File: src/rtl/cordic_vectorer.sv
// cordic_vectorer: pipelined vectoring-mode CORDIC, (x,y) -> (atan2 angle, gain-scaled magnitude).
// Accepts one sample per valid cycle with no backpressure; results emerge STAGES+2 cycles later.
module cordic_vectorer #(
    parameter int DATA_WIDTH  = 12,
    parameter int STAGES      = 12,
    parameter int ANGLE_WIDTH = 20
) (
    input  logic                          clk,
    input  logic                          rst_n,
    input  logic                          in_valid,
    input  logic signed [DATA_WIDTH-1:0]  x_in,
    input  logic signed [DATA_WIDTH-1:0]  y_in,
    output logic                          out_valid,
    output logic signed [ANGLE_WIDTH-1:0] angle_out,
    output logic        [DATA_WIDTH+1:0]  mag_out
);
    localparam int W  = DATA_WIDTH + 2;
    // fraction bits below the integer part keep shift truncation from eating angle accuracy
    localparam int G  = 6;
    localparam int IW = W + G;
    localparam int ATAN [16] = '{131072, 77376, 40884, 20753, 10417, 5213, 2607, 1304,
                                 652, 326, 163, 81, 41, 20, 10, 5};

    logic signed [W-1:0]           xe, ye;
    logic                          neg, zero;
    logic signed [IW-1:0]          xs [STAGES+1];
    logic signed [IW-1:0]          ys [STAGES+1];
    logic signed [ANGLE_WIDTH-1:0] zs [STAGES+1];
    logic        [STAGES:0]        vs, zf;

    assign xe   = W'(x_in);
    assign ye   = W'(y_in);
    assign neg  = x_in[DATA_WIDTH-1];
    assign zero = (x_in == '0) && (y_in == '0);

    // the origin would otherwise report the sum of all ATAN steps, so it is flagged alongside valid
    always_ff @(posedge clk or negedge rst_n) begin
        if (!rst_n) begin
            for (int i = 0; i <= STAGES; i++) begin
                xs[i] <= '0;
                ys[i] <= '0;
                zs[i] <= '0;
            end
            vs        <= '0;
            zf        <= '0;
            out_valid <= 1'b0;
            angle_out <= '0;
            mag_out   <= '0;
        end else begin
            xs[0] <= {neg ? -xe : xe, {G{1'b0}}};
            ys[0] <= {neg ? -ye : ye, {G{1'b0}}};
            zs[0] <= neg ? {1'b1, {(ANGLE_WIDTH-1){1'b0}}} : '0;
            vs    <= {vs[STAGES-1:0], in_valid};
            zf    <= {zf[STAGES-1:0], zero};
            for (int i = 0; i < STAGES; i++) begin
                xs[i+1] <= ys[i][IW-1] ? xs[i] - (ys[i] >>> i) : xs[i] + (ys[i] >>> i);
                ys[i+1] <= ys[i][IW-1] ? ys[i] + (xs[i] >>> i) : ys[i] - (xs[i] >>> i);
                zs[i+1] <= ys[i][IW-1] ? zs[i] - ANGLE_WIDTH'(ATAN[i]) : zs[i] + ANGLE_WIDTH'(ATAN[i]);
            end
            out_valid <= vs[STAGES];
            if (vs[STAGES]) begin
                angle_out <= zf[STAGES] ? '0 : zs[STAGES];
                mag_out   <= xs[STAGES][IW-1:G];
            end
        end
    end
endmodule
File: config.mk
export PLATFORM = asap7
export DESIGN_NAME = cordic_vectorer
export DESIGN_NICKNAME = d
export VERILOG_FILES = /design/src/rtl/cordic_vectorer.sv
export SDC_FILE = /design/constraint.sdc
export NUM_CORES = 2
export LEC_CHECK = 0
export ABC_AREA = 0
export BUFFER_PORTS_ARGS = -buffer_cell BUFx2_ASAP7_75t_R
export CORE_MARGIN = 1
export CORE_UTILIZATION = 26
export CORNER = BC
export CTS_CLUSTER_DIAMETER = 40
export CTS_CLUSTER_SIZE = 12
export DETAILED_ROUTE_END_ITERATION = 8
export GPL_TIMING_DRIVEN = 0
export PLACE_DENSITY = 0.53
export RECOVER_POWER = 25
export SLEW_MARGIN = 30
export SYNTH_ARGS = -nofsm -noshare
export SYNTH_HDL_FRONTEND = slang
export SYNTH_SLANG_ARGS = --single-unit
File: constraint.sdc
# times in ps, capacitances in fF
create_clock -name clk -period 492 [get_ports clk]
set_input_delay 49.2 -clock clk [delete_from_list [all_inputs] [get_ports clk]]
set_output_delay 49.2 -clock clk [all_outputs]
set_load 0.5 [all_outputs]
==> results.yml <==
outcome:
  status: "finished clean"
global_routing:
  grt_pass1_vias: 51490
  grt_pass1_wl_um: 26860
  grt_max_degree: 85
  track_usage: 0.05710
  gr-total-overflow: 0
floorplanning:
  start_util: 0.2606
  die_x_um: 59.33
  ios: 62
  fp.dieH_um: 59.33
  core_area_um2: 3280
  die-area_um2: 3520
  rows: 212
layout:
  syn2layout_area_growth_pct: 11.24
  nFillCells: 14310
  final_area_um2: 950.5
  layout.nets: 7085
  antenna_cells: 0
  drive_gt1_frac: 0.4349
worst_setup_path:
  worstPathMaxFanout: 10
  r2r_slack_ps: 18
  required_ps: 552
  crit_start: "ys[99]"
  cp_num_buf_inv: 6
  critPathSlowestCell: "DFFASRHQNx1"
  path_cells: "BUFx2 -> INVx1 -> BUFx2 -> BUFx2 -> BUFx2 -> FAx1 -> INVx1 -> AO22x1 -> AO32x1 -> AO22x1 -> AO21x1 -> OR4x1 -> AO22x1 -> NOR2x1 -> AO21x1 -> XNOR2x2"
  slowest_delay_ps: 38
  start_kind: "register"
  path_class: "reg -> reg"
  worstPathArrival_ps: 534
  worstReg2RegEnd: "zs[78]"
  crit_top_cell: "BUFx2"
  end_kind: "register"
  reg2reg_from: "ys[99]"
  critical_path_depth: 16
  endpoint: "zs[78]"
  critPathTopFamily: "buffers and inverters"
  reg2regPathDepth: 16
cts:
  cts.htree.levels: 3
  cts_root_buffer: "BUFx16f"
  cts_buffers: 68
  cts_tree: "done"
  clk_latency_ps: 85
  clockBufferDepth: 3
  cts_num_sinks: 699
  clk_pin_slew_ps: 10
detailed_routing:
  drtPass1Iterations: 4
  wl_per_cell_um: 2.235
  drt_wl_total_um: 17120
  route.m3.wl_um: 9713
  ant_nets: 0
  drt_iter0_markers: 1189
  drc_errors: 0
  m2_length_um: 6346
  wl_m4_um: 645
  via_count: 54880
  via_per_inst: 7.164
sta:
  skew_ps: 11.89
  tightest_slew_ps: 232.3
  final-max-slew-violation-count: 0
  fmax_ghz: 2.110
  fin_crit_ps: 473.9
  setup_viol: 0
  max-slew-margin-rel: 0.2740
  rsz0062_at_grt: "no"
  period_share: 0.9632
  finalHoldViolCount: 0
  finalWorstSetupSlack_ps: 18.11
synth:
  yosysWarnings: 1
  synth_area_leaders: "DFFASRHQNx1, XNOR2x2, XOR2x2, AO21x1, OA21x2"
  synth-async-reset-ratio: 1.000
  synth.most_common_cell: "XNOR2x2"
  syn_area_um2: 854.5
  synth_top_area_frac: 0.3101
  yosysTopAreaCell: "DFFASRHQNx1"
  seq_area_frac_synth: 0.3101
  avgSynthCellArea_um2: 0.1406
  synth_commonest_cells: "XNOR2x2, DFFASRHQNx1, AO21x1"
  synth-seq-cells: 699
  synth_flop_cell: "DFFASRHQNx1"
  yosysUniqueCellTypes: 50
  synth_cells: 6077
job:
  maxCapViolCount: 0
place:
  dpl_cell_area_um2: 911.4
  port_buffers: 61
  hpwl_um: 13790
  place_ws_ps: -80.12
  gp_congestion: 0.5882
worst_hold_path:
  hp-class: "in -> reg"
cell families after synthesis:
group / after synthesis / synth area share
and+or+nand+nor: 1678 / 0.1837
AOI/OAI and AO/OA: 1398 / 0.1845
xor gates and xnor gates: 1163 / 0.2184
buffers and inverters: 869 / 0.05852
DFF: 699 / 0.3101
adders and majority gates: 268 / 0.04465
other: 2 / 0.0001024
placed cells by master (no fill, tap or decap), types with 36 or more instances in the layout:
| cell type | synthesis | final |
|---|---|---|
| XOR2x2 | 326 | 326 |
| AND4x1 | 110 | 110 |
| AND2x2 | 257 | 257 |
| DFFASRHQNx1 | 699 | 699 |
| AOI21x1 | 69 | 69 |
| AND5x1 | 40 | 40 |
| OA211x2 | 91 | 91 |
| AO31x2 | 43 | 43 |
| OAI21x1 | 86 | 86 |
| BUFx2 | 358 | 522 |
| OA21x2 | 318 | 318 |
| INVx1 | 478 | 476 |
| XNOR2x2 | 830 | 830 |
| BUFx24 | 0 | 71 |
| AO32x1 | 59 | 59 |
| NAND2x1 | 258 | 258 |
| AO221x1 | 36 | 36 |
| OR3x1 | 193 | 193 |
| AO22x1 | 59 | 59 |
| AO21x1 | 513 | 513 |
| FAx1 | 41 | 41 |
| TIEHIx1 | 1 | 700 |
| OR4x1 | 97 | 97 |
| OR2x2 | 229 | 229 |
| AND3x1 | 216 | 216 |
| NOR2x1 | 190 | 190 |
| MAJx2 | 227 | 227 |
state kept, by name (all words and copies together), names as in the netlist:
register and count:
zs 202, out_valid 1, zf 13, ys 206
angle_out 20, xs 230, vs 13, mag_out 14
worst min-delay path, delay by kind of cell:
family	cells	cell delay (ps)
buffers and inverters	3	36
xor gates and xnor gates	1	20
per-layer routing:
metal  track usage  share of wire  up-vias
M6               0              0        0
M7               0              0        -
M5        0.009877          0.024        0
M4        0.008122          0.038      248
M3          0.1368           0.57     1593
M2          0.1180           0.37    31300
M1               -              -    21740
metrics by stage:
stage	cells	hold WS, ps	setup TNS (ps)	util
5_1_grt	7661	8.363	0	0.2898
3_3_place_gp	7475	29.29	-338967	0.2769
2_1_floorplan	6776	28.26	0	-
3_5_place_dp	7485	30.14	-636.9	0.2779
6_report	7661	13.73	0	0.2898
4_1_cts	7663	0.1018	0	0.2902
final cells by class:
cell class	count	area, um^2	area share
Clock inverter	4	1.487	0.001565
Buffer	380	28.27	0.02974
Tie cell	701	30.66	0.03226
Multi-Input combinational cell	4507	539.4	0.5675
Clock buffer	72	31.38	0.03301
Timing Repair Buffer	178	14.52	0.01528
Tap cell	638	18.60	0.01957
Sequential cell	699	265.0	0.2788
Inverter	482	21.18	0.02229
how the worst min path moves through the flow:
stage | depth (start not counted) | from | end
after floorplan | 0 | zs[160] | zs[140]
after global placement | 0 | zs[160] | zs[140]
after detailed placement | 0 | zs[160] | zs[140]
after CTS | 4 | y_in[8] | ys[254]
after global routing | 4 | y_in[8] | ys[254]
final | 4 | y_in[8] | ys[254]
timing repair:
action | in CTS | in global routing
gates resized for setup | 1 | 4
endpoints found under the hold margin | 121 | 0
pin swaps | 1 | 1
hold buffers | 103 | 0
setup buffers | 4 | 0
setup endpoints to repair | 16 | 7
cloned | 0 | 0
Power is left out: the tool's default activity adds up to more than one toggle a clock period on the data nets, which glitch-free logic cannot reach.
